===== config.mk =====
export PLATFORM = asap7
export DESIGN_NAME = led_pattern_engine
export DESIGN_NICKNAME = d
export VERILOG_FILES = /design/src/rtl/led_pkg.sv /design/src/rtl/led_tick_gen.sv /design/src/rtl/led_pattern_engine.sv
export SDC_FILE = /design/constraint.sdc
export NUM_CORES = 1
export LEC_CHECK = 0
export ABC_AREA = 1
export ABC_CLOCK_PERIOD_IN_PS = 470
export BUFFER_PORTS_ARGS = -buffer_cell BUFx4_ASAP7_75t_R
export CAP_MARGIN = 40
export CORE_ASPECT_RATIO = 2
export CORE_MARGIN = 1.5
export CORE_UTILIZATION = 35
export CORNER = TC
export CTS_BUF_LIST = BUFx8_ASAP7_75t_R BUFx16f_ASAP7_75t_R
export CTS_CLUSTER_DIAMETER = 20
export DETAILED_ROUTE_END_ITERATION = 16
export GPL_ROUTABILITY_DRIVEN = 0
export SLEW_MARGIN = 40
export SYNTH_ARGS = -nofsm -noshare
export SYNTH_HDL_FRONTEND = slang
export SYNTH_SLANG_ARGS = --single-unit

===== constraint.sdc =====
# times in ps, capacitances in fF
create_clock -name clk -period 470 [get_ports clk]
set_input_delay 141 -clock clk [delete_from_list [all_inputs] [get_ports clk]]
set_output_delay 141 -clock clk [all_outputs]
set_load 0.5 [all_outputs]

===== src/rtl/led_pkg.sv =====
// Shared pattern codes and LFSR constants for the LED pattern engine.
package led_pkg;

    typedef enum logic [2:0] {
        PAT_MIRROR  = 3'd0,
        PAT_WALK    = 3'd1,
        PAT_EXPAND  = 3'd2,
        PAT_FLASH   = 3'd3,
        PAT_ALT     = 3'd4,
        PAT_MARQUEE = 3'd5,
        PAT_SPARKLE = 3'd6,
        PAT_OFF     = 3'd7
    } pat_e;

    localparam logic [15:0] LFSR_SEED = 16'hACE1;
    // Right-shifting Fibonacci form of x^16+x^14+x^13+x^11+1: taps at bits 0,2,3,5.
    localparam logic [15:0] LFSR_TAPS = 16'h002D;

    function automatic logic [15:0] lfsr_next(input logic [15:0] s);
        return {^(s & LFSR_TAPS), s[15:1]};
    endfunction

endpackage


===== src/rtl/led_tick_gen.sv =====
// Frame-rate divider with speed-change clear and pause/step qualification.
module led_tick_gen #(
    parameter int FAST_DIV = 625000,
    parameter int SLOW_DIV = 2500000
) (
    input  logic clk,
    input  logic rst_n,
    input  logic ena,
    input  logic speed_sel,
    input  logic pause,
    input  logic step,
    output logic advance
);

    localparam int MAX_DIV = (FAST_DIV > SLOW_DIV) ? FAST_DIV : SLOW_DIV;
    localparam int DIV_W   = $clog2(MAX_DIV);
    localparam logic [DIV_W-1:0] FAST_LAST = DIV_W'(FAST_DIV - 1);
    localparam logic [DIV_W-1:0] SLOW_LAST = DIV_W'(SLOW_DIV - 1);

    logic [DIV_W-1:0] div_q;
    logic             spd_q;
    logic             spd_chg;
    logic             tick;
    logic [DIV_W-1:0] div_last;

    assign div_last = spd_q ? SLOW_LAST : FAST_LAST;
    // A speed switch restarts the count and suppresses any tick in that cycle.
    assign spd_chg  = ena && (speed_sel != spd_q);
    assign tick     = ena && !pause && !spd_chg && (div_q == div_last);
    assign advance  = rst_n && ena && (tick || (pause && step));

    always_ff @(posedge clk or negedge rst_n) begin
        if (!rst_n) begin
            div_q <= '0;
            spd_q <= 1'b0;
        end else if (ena) begin
            spd_q <= speed_sel;
            if (spd_chg)
                div_q <= '0;
            else if (!pause)
                div_q <= tick ? '0 : div_q + DIV_W'(1);
        end
    end

endmodule


===== src/rtl/led_pattern_engine.sv =====
// LED pattern engine: eight selectable frame patterns advanced by a divided
// frame tick or by single steps while paused.
module led_pattern_engine
    import led_pkg::*;
#(
    parameter int N_LEDS   = 8,
    parameter int FAST_DIV = 625000,
    parameter int SLOW_DIV = 2500000
) (
    input  logic              clk,
    input  logic              rst_n,
    input  logic              ena,
    input  logic [2:0]        pat_sel,
    input  logic              speed_sel,
    input  logic              pause,
    input  logic              step,
    output logic [N_LEDS-1:0] led_out,
    output logic              frame_tick,
    output logic [2:0]        pat_cur
);

    localparam int H     = N_LEDS / 2;
    localparam int POS_W = $clog2(N_LEDS);
    localparam logic [POS_W-1:0] LVL_LAST = POS_W'(2 * H - 1);

    pat_e              pat_q;
    logic [POS_W-1:0]  pos_q;
    logic              dir_q;
    logic              tog_q;
    logic [N_LEDS-1:0] mq_q;
    logic [N_LEDS-1:0] led_q;
    logic [15:0]       lfsr_q;

    logic              advance;
    logic              pat_chg;
    logic              adv_ok;
    logic              tog_nxt;
    logic [POS_W-1:0]  pos_max;
    logic [POS_W-1:0]  pos_bnc;
    logic              dir_bnc;
    logic [POS_W-1:0]  mir_idx;
    logic [N_LEDS-1:0] frame;
    int                lvl;
    int                rad;

    led_tick_gen #(
        .FAST_DIV (FAST_DIV),
        .SLOW_DIV (SLOW_DIV)
    ) u_tick (
        .clk       (clk),
        .rst_n     (rst_n),
        .ena       (ena),
        .speed_sel (speed_sel),
        .pause     (pause),
        .step      (step),
        .advance   (advance)
    );

    // A pattern change takes priority and swallows a coincident advance.
    assign pat_chg = ena && (pat_e'(pat_sel) != pat_q);
    assign adv_ok  = advance && !pat_chg;
    assign tog_nxt = ~tog_q;

    // Bounce position for mirror/walk: turn around without repeating the end frame.
    always_comb begin
        pos_max = (pat_q == PAT_MIRROR) ? POS_W'(H - 1) : POS_W'(N_LEDS - 2);
        pos_bnc = pos_q;
        dir_bnc = dir_q;
        if (!dir_q) begin
            if (pos_q == pos_max) begin
                pos_bnc = pos_q - POS_W'(1);
                dir_bnc = 1'b1;
            end else begin
                pos_bnc = pos_q + POS_W'(1);
            end
        end else begin
            if (pos_q == '0) begin
                pos_bnc = pos_q + POS_W'(1);
                dir_bnc = 1'b0;
            end else begin
                pos_bnc = pos_q - POS_W'(1);
            end
        end
    end

    always_comb begin
        frame   = '0;
        lvl     = int'(pos_q);
        rad     = (lvl < H) ? lvl : 2 * H - 2 - lvl;
        mir_idx = POS_W'(N_LEDS - 1) - pos_q;
        case (pat_q)
            PAT_MIRROR: begin
                frame[pos_q]   = 1'b1;
                frame[mir_idx] = 1'b1;
            end
            PAT_WALK: begin
                frame[pos_q]              = 1'b1;
                frame[pos_q + POS_W'(1)]  = 1'b1;
            end
            // Last level of the cycle is the dark frame.
            PAT_EXPAND: begin
                for (int i = 0; i < N_LEDS; i++)
                    frame[i] = (pos_q != LVL_LAST) && (i >= H - 1 - rad) && (i <= H + rad);
            end
            PAT_FLASH:   frame = {N_LEDS{tog_nxt}};
            PAT_ALT: begin
                for (int i = 0; i < N_LEDS; i++)
                    frame[i] = ((i % 2) == 1) == tog_nxt;
            end
            PAT_MARQUEE: frame = mq_q;
            PAT_SPARKLE: frame = lfsr_q[N_LEDS-1:0];
            default:     frame = '0;
        endcase
    end

    always_ff @(posedge clk or negedge rst_n) begin
        if (!rst_n) begin
            pat_q  <= PAT_OFF;
            pos_q  <= '0;
            dir_q  <= 1'b0;
            tog_q  <= 1'b0;
            mq_q   <= {{(N_LEDS-3){1'b0}}, 3'b111};
            lfsr_q <= LFSR_SEED;
            led_q  <= '0;
        end else if (pat_chg) begin
            pat_q <= pat_e'(pat_sel);
            pos_q <= '0;
            dir_q <= 1'b0;
            tog_q <= 1'b0;
        end else if (adv_ok) begin
            led_q <= frame;
            tog_q <= tog_nxt;
            case (pat_q)
                PAT_MIRROR, PAT_WALK: begin
                    pos_q <= pos_bnc;
                    dir_q <= dir_bnc;
                end
                PAT_EXPAND:  pos_q  <= (pos_q == LVL_LAST) ? '0 : pos_q + POS_W'(1);
                PAT_MARQUEE: mq_q   <= {mq_q[N_LEDS-2:0], mq_q[N_LEDS-1]};
                PAT_SPARKLE: lfsr_q <= lfsr_next(lfsr_q);
                default: ;
            endcase
        end
    end

    assign led_out    = led_q;
    assign frame_tick = adv_ok;
    assign pat_cur    = pat_q;

endmodule


==> results of run 1 <==
==> power groups by stage <==
stage          clock, W  combinational [W]  sequential [W]
6_report       0.000146           0.000173        0.000163
5_1_grt        0.000156           0.000183        0.000165
4_1_cts        0.000149           0.000174        0.000163
3_5_place_dp          0           0.000173        0.000166
2_1_floorplan         0           0.000150        0.000156
3_3_place_gp          0           0.000172        0.000166
==> registers in the layout, indices dropped and copies added (netlist names) <==
name / cells
pat_cur: 3
pos_q: 3
led_out: 8
u_tick.spd_q: 1
mq_q: 8
tog_q: 1
lfsr_q: 16
dir_q: 1
u_tick.div_q: 22
==> cells by family (layout without fill, tap and decap cells) <==
group,count (synthesis),count (layout)
DFF,63,63
buffers and inverters,108,134
and+or+nand+nor,195,195
other,1,63
xor gates and xnor gates,12,12
AOI/OAI and AO/OA,114,114
==> metrics by stage <==
step / hold WS [ps] / utilization / instance area [sq um] / cells
6_report: 55.1 / 0.412 / 74.5 / 721
5_1_grt: 57.2 / 0.412 / 74.5 / 721
4_1_cts: 55.9 / 0.412 / 74.5 / 721
3_5_place_dp: 56.9 / 0.399 / 72.0 / 705
3_3_place_gp: 56.5 / 0.399 / 72.0 / 705
2_1_floorplan: 54.7 / - / 67.1 / 555
==> per-layer routing <==
layer	part of all wire	vias to the layer above	routed length (um)	track usage
M6	0	0	0	0
M4	0.045	20	58	0.0140
M5	0.019	0	24	0.0174
M3	0.60	124	770	0.140
M7	0	-	0	0
M2	0.33	2431	423	0.102
M1	-	1686	-	-
==> critical path: cells and delay by family <==
kind,cells,cell delay (ps)
and+or+nand+nor,3,79
xor gates and xnor gates,1,33
buffers and inverters,3,61
==> Yosys cell counts, types with 9 or more instances <==
cell                     count
AND2x2_ASAP7_75t_R          13
AND3x1_ASAP7_75t_R          33
AO21x1_ASAP7_75t_R          17
AOI21x1_ASAP7_75t_R         45
BUFx2_ASAP7_75t_R            9
DFFASRHQNx1_ASAP7_75t_R     63
INVx1_ASAP7_75t_R           84
NAND2x1_ASAP7_75t_R         49
NAND3x1_ASAP7_75t_R         21
NOR2x1_ASAP7_75t_R          51
OAI21x1_ASAP7_75t_R         33
OR3x1_ASAP7_75t_R            9
XOR2x2_ASAP7_75t_R          10
==> final timing paths <==
| check | startpoint | endpoint | slack (ps) |
|---|---|---|---|
| setup / recovery | pat_sel[0] | frame_tick | 13 |
| hold / removal | lfsr_q[10] | lfsr_q[9] | 55 |
| setup reg to reg | pat_cur[1] | tog_q | 79 |
| hold reg to reg | lfsr_q[10] | lfsr_q[9] | 55 |
| max in group asynchronous | rst_n | pat_cur[0] | 280 |
| min in group asynchronous | rst_n | lfsr_q[12] | 124 |
==> cell usage in the layout, fill, tap and decap left out, drive strengths merged, types with 2 or more instances in the layout <==
cell type   n
AND2       14
AO22        4
AND3       34
BUF        40
INV        93
XNOR2       2
AOI21      45
AO21       20
OAI21      33
OR3         9
NAND2      52
AOI221      2
OA211       4
OR4         3
AND4        5
OA21        4
DFFASRHQN  63
XOR2       10
NOR2       52
NOR3        4
TIEHI      63
NAND3      21
==> area by class of cell <==
| cell class | count | area share |
|---|---|---|
| multi-input cells | 321 | 0.462 |
| inverters | 87 | 0.0517 |
| clock inverters | 7 | 0.0119 |
| tie cells | 63 | 0.0370 |
| well taps | 140 | 0.0548 |
| flip-flops and latches | 63 | 0.321 |
| repair buffers | 31 | 0.0411 |
| clock buffers | 9 | 0.0211 |
==> flow_summary.yaml, run 1 <==
outcome:
  status: "finished clean"
power:
  share_comb_of_total_power: 0.359
  sw_frac_of_total: 0.395
  total_leakage_power_nw: 50.8
  peakVddDrop_v: 0.00258
  p_int_w: 0.000292
  sequential_cell_fraction_of_total_power: 0.338
  switching_power_w: 0.000191
  overall_power_of_the_completed_layout_w: 0.000483
  clkPwrFrac: 0.303
  power.density_mw_per_mm2: 6490
setup_path:
  cell_count_of_the_worst_reg_to_reg_path: 8
  critical_path.startpoint_type: "primary input"
  critical-path-max-stage-delay_ps: 33
  crit_type: "in -> out"
  timing.critical_path.required_ps: 329
  crit_path_cell_trace: "BUFx4 > XOR2x2 > AND3x1 > AND3x4 > INVx2 > NOR2x2 > BUFx4"
  critical_path.slowest_cell: "AND3x4_ASAP7_75t_R"
  critical_path.most_common_cell: "BUFx4_ASAP7_75t_R"
  endpoint_kind: "output port"
  crit_path_max_fanout: 4
  crit_arrival_ps: 316
clocking:
  postCtsSetupRepairBufs: 0
  clock_tree_from_tritoncts: "done"
  cts_max_path_buffers: 2
  cts-htree-levels: 3
  cts_root_buffer_type: "BUFx8_ASAP7_75t_R"
  clk_latency_ps: 55
  holdBufCountCts: 0
  tritoncts.num_buffers: 9
  post_cts.resized_instances: 0
  cts.sinks: 63
  clkTransAtPathRegs_ps: 17
synthesis:
  synth_area_leaders: "DFFASRHQNx1_ASAP7_75t_R 37%, AOI21x1_ASAP7_75t_R 8.2%, NOR2x1_ASAP7_75t_R 6.9%"
  synth_largest_type_area_fraction: 0.371
  postSynthAreaPerCell_sq_um: 0.131
  synth_warnings: 1
  synth_async_sr_flop_share: 1.00
  synth-adder-area-share: 0
  combinational_family_with_the_most_area_after_synthesis: "simple AND/OR/NAND/NOR gates"
  yosysTopAreaCell: "DFFASRHQNx1_ASAP7_75t_R"
  post_synth_instance_area_sq_um: 64.3
  distinct_cell_type_count_of_the_synthesized_netlist: 36
  synth-seq-cells: 63
  netlist_instances: 493
  xor_and_xnor_fraction_of_the_mapped_netlist_area: 0.0301
  simple_gate_share_of_the_synthesized_area: 0.302
  synth.yosys.seq_area_share: 0.371
  synth_compound_gate_area_share: 0.202
  postSynth.topFlopCell: "DFFASRHQNx1_ASAP7_75t_R"
sta:
  worst_slack_ps: 13.3
  final-max-slew-violation-count: 0
  grt_setup_unrepaired: "no"
  finalCriticalPeriod_ps: 457
  tightest_slew_ps: 157
  worst_clock_skew_on_the_final_layout_ps: 4.04
  timing.final.hold_violations: 0
  max-slew-margin-rel: 0.511
  final.period_utilization: 0.972
  setup_violations: 0
  tns_ps: 0
  max_freq_mhz: 2190
placed_design:
  detailedPlacementHpwl_um: 995
  placement.io_buffers: 20
  place_ws_ps: 14.7
detailed_routing:
  drt.antenna.violating_nets: 0
  via_count: 4261
  drtIter0Drc: 52
  wl_per_cell_um: 1.77
  totalWireLength_um: 1280
  detail_route.vias_per_cell: 5.91
  drt_first_pass_iters: 3
  drc: 0
finish:
  layout-area-overhead-vs-synth_pct: 15.7
  number_of_nets_in_the_final_layout: 585
  multi_input_comb_area_sq_um: 34.4
  n_fill_cell: 982
  diodes: 0
  seqCellArea_sq_um: 23.9
  final_layout_size_suffix_gt1_frac: 0.158
global_route:
  groute.usage.overall: 0.0572
  global_route.overflow_total: 0
  grt_first_pass_wirelength_um: 2040
  grt_max_degree: 64
  via_count_of_the_first_global_routing_pass: 4069
floorplanning:
  rows: 70
  die-height_um: 22.2
  core_area_sq_um: 181
  initial_core_util: 0.356
  die-width_um: 12.6
  io_pins: 21
  die_area_sq_um: 279
flow_run:
  drv_cap: 0
hold_path:
  hold_depth: 1
  hp-class: "reg -> reg"
Power figures use the tool's default switching activity.
==> run 2: changes to the inputs <==
--- a/config.mk
+++ b/config.mk
@@ -6,5 +6,4 @@
 export NUM_CORES = 1
 export LEC_CHECK = 0
-export ABC_AREA = 1
 export ABC_CLOCK_PERIOD_IN_PS = 470
 export BUFFER_PORTS_ARGS = -buffer_cell BUFx4_ASAP7_75t_R
@@ -18,5 +17,5 @@
 export DETAILED_ROUTE_END_ITERATION = 16
 export GPL_ROUTABILITY_DRIVEN = 0
-export SLEW_MARGIN = 40
+export SLEW_MARGIN = 20
 export SYNTH_ARGS = -nofsm -noshare
 export SYNTH_HDL_FRONTEND = slang
==> constraint.sdc (replaced) <==
# times in ps, capacitances in fF
create_clock -name clk -period 470 [get_ports clk]
set_input_delay 141 -clock clk [delete_from_list [all_inputs] [get_ports clk]]
set_output_delay 141 -clock clk [all_outputs]
set_load 1 [all_outputs]
==> run 2 against run 1 <==
  * Total power shrank 33%
  * Sequential cell count did not move
  * Final area fell by 7.5%
  * Hold slack gained 1.1 ps
  * Fmax fell by 0.74%
  * First-iteration DRC count is 92% higher
  * Sequential share of layout area is 2.6 points higher
  * Clock skew down 0.90 ps
  * Largest power group is now the clock network
==> flow_summary.yaml, run 2 <==
outcome:
  status: "finished clean"
setup_path:
  ff2ff_setup_slack_ps: 91
  critical_path.slowest_cell: "XOR2x2_ASAP7_75t_R"
  critical_path.startpoint_type: "primary input"
  r2r_start: "u_tick.spd_q"
  crit_path_cell_trace: "BUFx4f > XOR2x2 > AND5x2 > AO21x1 > AND3x4 > NAND2x2 > INVx2 > BUFx6f"
  endpoint_kind: "output port"
  crit_type: "in -> out"
  timing.critical_path.required_ps: 329
  crit_arrival_ps: 319
  cell_count_of_the_worst_reg_to_reg_path: 9
  timing.rr.end: "lfsr_q[3]"
  critical-path-max-stage-delay_ps: 34
  crit_path_max_fanout: 2
synthesis:
  postSynth.topFlopCell: "DFFASRHQNx1_ASAP7_75t_R"
  post_synth_instance_area_sq_um: 56.6
  distinct_cell_type_count_of_the_synthesized_netlist: 33
  synth_area_leaders: "DFFASRHQNx1_ASAP7_75t_R 42%, AND3x1_ASAP7_75t_R 7.7%, AOI21x1_ASAP7_75t_R 6.8%"
  netlist_instances: 404
  synth.cells.most_frequent: "63 x DFFASRHQNx1_ASAP7_75t_R, 50 x AND3x1_ASAP7_75t_R, 33 x AOI21x1_ASAP7_75t_R, 33 x OR3x1_ASAP7_75t_R, 32 x INVx1_ASAP7_75t_R"
  synth-seq-cells: 63
  synth_largest_type_area_fraction: 0.422
  postSynthAreaPerCell_sq_um: 0.140
  synthMostInstantiatedCell: "DFFASRHQNx1_ASAP7_75t_R"
  synth_async_sr_flop_share: 1.00
  synth_warnings: 1
  yosysTopAreaCell: "DFFASRHQNx1_ASAP7_75t_R"
  synth.yosys.seq_area_share: 0.422
power:
  sw_frac_of_total: 0.290
  overall_power_of_the_completed_layout_w: 0.000321
  peakVddDrop_v: 0.00154
  share_comb_of_total_power: 0.162
  total_leakage_power_nw: 55.7
  switching_power_w: 0.0000932
  sequential_cell_fraction_of_total_power: 0.378
  p_int_w: 0.000228
  clkPwrFrac: 0.460
  power.density_mw_per_mm2: 4670
detailed_routing:
  drt.antenna.violating_nets: 0
  detail_route.vias_per_cell: 6.56
  drc: 0
  via_count: 4199
  drtIter0Drc: 100
  totalWireLength_um: 1250
  wl_per_cell_um: 1.95
  drt_first_pass_iters: 3
floorplanning:
  rows: 66
  die-width_um: 12.0
  initial_core_util: 0.354
  io_pins: 21
  core_area_sq_um: 160
  die_area_sq_um: 252
  die-height_um: 21.0
finish:
  largest_register: "u_tick.div_q"
  layout.cells.most_common_list: "63 x DFFASRHQNx1_ASAP7_75t_R, 63 x TIEHIx1_ASAP7_75t_R, 49 x AND3x1_ASAP7_75t_R"
  n_fill_cell: 828
  largest_register_ff_count: 22
  number_of_nets_in_the_final_layout: 512
  layout-area-overhead-vs-synth_pct: 21.6
  layout_top_registers: "u_tick.div_q: 22 flops, lfsr_q: 16 flops"
  final_layout_size_suffix_gt1_frac: 0.274
  design_area_sq_um: 68.8
  diodes: 0
sta:
  final-max-slew-violation-count: 0
  finalCriticalPeriod_ps: 460
  grt_setup_unrepaired: "no"
  worst_clock_skew_on_the_final_layout_ps: 3.14
  max_freq_mhz: 2170
  tightest_slew_ps: 169
  setup_violations: 0
  timing.final.hold_violations: 0
  final.period_utilization: 0.979
  max-slew-margin-rel: 0.470
global_route:
  global_route.overflow_total: 0
  via_count_of_the_first_global_routing_pass: 4126
  grt_first_pass_wirelength_um: 2010
  grt_max_degree: 67
  groute.usage.overall: 0.0618
clocking:
  clk_latency_ps: 54
  holdBufCountCts: 0
  tritoncts.num_buffers: 9
  clkTransAtPathRegs_ps: 14
  cts_root_buffer_type: "BUFx8_ASAP7_75t_R"
  cts.sinks: 63
  clock_tree_from_tritoncts: "done"
  cts_max_path_buffers: 2
  cts-htree-levels: 3
placed_design:
  detailedPlacementHpwl_um: 931
  post_dp_cell_area_sq_um: 66.0
  placement.io_buffers: 20
hold_path:
  hold_start: "lfsr_q[13]"
  hp-class: "reg -> reg"
  hold_depth: 1
  hold_path_end: "lfsr_q[13]"
flow_run:
  drv_cap: 0
-- run 2: cell types whose count changed after synthesis, moves of 12 or more --
cell / before / now
OAI21x1_ASAP7_75t_R: 33 / 7
AOI21x1_ASAP7_75t_R: 45 / 33
NAND3x1_ASAP7_75t_R: 21 / 1
OR3x1_ASAP7_75t_R: 9 / 33
NAND2x1_ASAP7_75t_R: 49 / 20
NOR2x1_ASAP7_75t_R: 51 / 9
INVx1_ASAP7_75t_R: 84 / 32
AND3x1_ASAP7_75t_R: 33 / 50
-- run 2: cells by family after synthesis --
kind of cell	after synthesis	synth area share
and+or+nand+nor	183	0.298
AOI/OAI and AO/OA	87	0.177
DFF	63	0.422
buffers and inverters	52	0.0510
xor gates and xnor gates	18	0.0510
other	1	0.000773
-- run 2: power by group through the flow --
stage / Sequential, W / Combinational (W) / Clock (W)
after floorplan: 0.000124 / 0.0000354 / 0
after global placement: 0.000124 / 0.0000504 / 0
after detailed placement: 0.000124 / 0.0000506 / 0
after CTS: 0.000122 / 0.0000510 / 0.000151
after global routing: 0.000121 / 0.0000546 / 0.000156
final: 0.000121 / 0.0000520 / 0.000148
-- run 2: cell type report --
cell class	count	area, sq um	share of cell area
clock inverters	4	0.233	0.00339
clock buffers	12	2.10	0.0305
tie cells	63	2.76	0.0400
inverters	33	1.47	0.0214
well taps	132	3.85	0.0559
flip-flops and latches	63	23.9	0.347
multi-input cells	288	30.2	0.438
repair buffers	45	4.40	0.0640
-- run 2: worst max path at each step --
| stage | start | to | slack, ps | cells past startpoint |
|---|---|---|---|---|
| floorplan | speed_sel | frame_tick | 1 | 7 |
| global placement | speed_sel | frame_tick | -20 | 8 |
| detailed placement | speed_sel | frame_tick | -19 | 8 |
| CTS | u_tick.spd_q | frame_tick | 1 | 7 |
| global route | u_tick.spd_q | frame_tick | 2 | 8 |
| finish | speed_sel | frame_tick | 10 | 8 |
-- run 2: critical path, delay by kind of cell --
kind | cells | cell delay, ps
buf+inv | 3 | 41
xor+xnor | 1 | 34
simple gates | 3 | 76
compound gates | 1 | 25
-- run 2: metal layers --
layer / track usage / routed length, um
M2: 0.101 / 384
M3: 0.155 / 753
M4: 0.0123 / 52
M5: 0.0273 / 60
M6: 0 / 0
M7: 0 / 0
-- run 2: timing repair --
action                                  CTS  global route
gates resized for setup                   4             0
hold endpoints to repair                  0             0
pin swaps                                 4             0
endpoints found under the setup margin    1             1
setup buffers                             1             2
-- run 2: stage by stage --
step,utilization,cells,TNS (ps),worst slack [ps],hold slack (ps)
after floorplan,-,466,0,1.25,55.2
after global placement,0.413,621,-20.2,-20.2,56.7
after detailed placement,0.413,621,-19.1,-19.1,57.1
after CTS,0.430,638,0,1.37,56.8
after global routing,0.431,640,0,2.13,57.4
final,0.431,640,0,9.87,56.3
==> run 3: changes to the inputs <==
- CORE_UTILIZATION: 35 -> 45
==> run 3 against run 2 <==
  * Core utilization up 12 points
  * Combinational power hardly changed
  * Via count fell by 0.31%
  * Global-route usage is 1.2 points higher
  * Critical path type unchanged
  * Hold slack improved by 0.25 ps
  * Non-clock buffer count shrank 2
  * Count of clock-buffer cells in the layout increased by 1
  * Worst setup slack improved by 1.5 ps
  * First-iteration DRC count fell by 15%
  * Register-to-register slack worse by 8 ps
==> flow_summary.yaml, run 3 (same netlist as run 2, synthesis figures left out) <==
hold_path:
  hp-class: "reg -> reg"
power:
  clkPwrFrac: 0.473
  peakVddDrop_v: 0.00156
  overall_power_of_the_completed_layout_w: 0.000328
  switching_power_w: 0.0000937
  sequential_cell_fraction_of_total_power: 0.370
  p_int_w: 0.000235
  total_leakage_power_nw: 55.6
  power.density_mw_per_mm2: 4810
  share_comb_of_total_power: 0.158
  sw_frac_of_total: 0.285
clocking:
  clkTransAtPathRegs_ps: 15
  clock_tree_from_tritoncts: "done"
  clk_latency_ps: 53
  cts-htree-levels: 3
  cts_max_path_buffers: 2
  tritoncts.num_buffers: 9
  cts_root_buffer_type: "BUFx8_ASAP7_75t_R"
  cts.sinks: 63
sta:
  worst_clock_skew_on_the_final_layout_ps: 3.06
  grt_setup_unrepaired: "no"
  worst_slack_ps: 11.4
  final-max-slew-violation-count: 0
  max_freq_mhz: 2180
  finalHoldWorstSlack_ps: 56.5
  max-slew-margin-rel: 0.627
  tightest_slew_ps: 119
  setup_violations: 0
  finalCriticalPeriod_ps: 459
  final.period_utilization: 0.976
  timing.final.hold_violations: 0
floorplanning:
  die_area_sq_um: 206
  rows: 58
  initial_core_util: 0.459
  core_area_sq_um: 123
  die-width_um: 10.9
  die-height_um: 18.9
  io_pins: 21
detailed_routing:
  drt_first_pass_iters: 3
  detail_route.vias_per_cell: 6.73
  drt.antenna.violating_nets: 0
  drc: 0
  wl_per_cell_um: 2.00
  totalWireLength_um: 1240
  via_count: 4186
  drtIter0Drc: 85
global_route:
  global_route.overflow_total: 0
  grt_max_degree: 63
  grt_first_pass_wirelength_um: 1970
  via_count_of_the_first_global_routing_pass: 3945
  groute.usage.overall: 0.0734
finish:
  final_layout_size_suffix_gt1_frac: 0.271
  layout-area-overhead-vs-synth_pct: 20.7
  seqCellArea_sq_um: 23.9
  diodes: 0
  layout.cells.most_common_list: "63 x DFFASRHQNx1_ASAP7_75t_R, 63 x TIEHIx1_ASAP7_75t_R, 49 x AND3x1_ASAP7_75t_R"
  number_of_nets_in_the_final_layout: 510
  largest_register: "u_tick.div_q"
  multi_input_comb_area_sq_um: 30.2
  largest_register_ff_count: 22
  n_fill_cell: 705
  layout_top_registers: "u_tick.div_q: 22 flops, lfsr_q: 16 flops"
placed_design:
  placement.io_buffers: 20
  detailedPlacementHpwl_um: 915
  place_ws_ps: -16.7
setup_path:
  endpoint_kind: "output port"
  timing.critical_path.required_ps: 329
  crit_type: "in -> out"
  critical_path.startpoint_type: "primary input"
  crit_arrival_ps: 318
  crit_path_max_fanout: 2
flow_run:
  drv_cap: 0
outcome:
  status: "finished clean"
-- run 3: cell types whose count changed in the layout (fill, tap and decap cells not counted) --
cell and change:
INVx2_ASAP7_75t_R -2, INVx3_ASAP7_75t_R +1, BUFx8_ASAP7_75t_R +1, BUFx3_ASAP7_75t_R -2
-- run 3: final cells by class --
type | count | area share
flip-flops and latches | 63 | 0.349
inverters | 33 | 0.0215
multi-input cells | 288 | 0.441
tie cells | 63 | 0.0403
clock buffers | 13 | 0.0333
well taps | 116 | 0.0495
repair buffers | 43 | 0.0619
clock inverters | 3 | 0.00277
-- run 3: timing repair --
action,4_1_cts,5_1_grt
setup endpoints to repair,1,1
resized for setup,3,1
hold buffers,0,0
setup buffers,1,2
pin swaps,4,1
-- run 3: power by group through the flow --
stage          clock network [W]  logic (W)  registers [W]
3_3_place_gp                   0  0.0000503       0.000124
6_report                0.000155  0.0000519       0.000121
4_1_cts                 0.000157  0.0000508       0.000122
2_1_floorplan                  0  0.0000354       0.000124
3_5_place_dp                   0  0.0000505       0.000124
5_1_grt                 0.000163  0.0000541       0.000121
-- run 3: worst max-delay path, stage by stage --
cell	delay, ps
BUFx4f_ASAP7_75t_R	14
XOR2x2_ASAP7_75t_R	34
AND5x2_ASAP7_75t_R	33
AO21x1_ASAP7_75t_R	25
AND3x4_ASAP7_75t_R	30
NAND2x2_ASAP7_75t_R	12
INVx2_ASAP7_75t_R	10
BUFx6f_ASAP7_75t_R	15
-- run 3: final timing paths --
| check | end | slack (ps) | cells after the start | startpoint |
|---|---|---|---|---|
| worst max-delay path | frame_tick | 11 | 8 | speed_sel |
| worst min-delay path | lfsr_q[11] | 56 | 1 | lfsr_q[11] |
| worst max register to register | u_tick.div_q[21] | 82 | 6 | u_tick.div_q[0] |
| worst min register to register | lfsr_q[11] | 56 | 1 | lfsr_q[11] |
| max in group asynchronous | lfsr_q[10] | 272 | 2 | rst_n |
| min in group asynchronous | u_tick.div_q[0] | 87 | 1 | rst_n |
-- run 3: per-stage QoR --
| stage | area [sq um] | utilization | cells | setup TNS [ps] |
|---|---|---|---|---|
| finish | 68.3 | 0.553 | 622 | 0 |
| global placement | 65.4 | 0.530 | 603 | -17.3 |
| detailed placement | 65.4 | 0.530 | 603 | -16.7 |
| CTS | 68.1 | 0.552 | 620 | 0 |
| global route | 68.3 | 0.553 | 622 | 0 |
| floorplan | 59.6 | - | 466 | 0 |
-- run 3: layer usage --
metal	vias to the layer above	wire length, um	global-route usage
M7	-	0	0
M6	0	0	0
M5	0	42	0.0278
M3	153	754	0.179
M4	32	49	0.0138
M1	1576	-	-
M2	2425	398	0.130
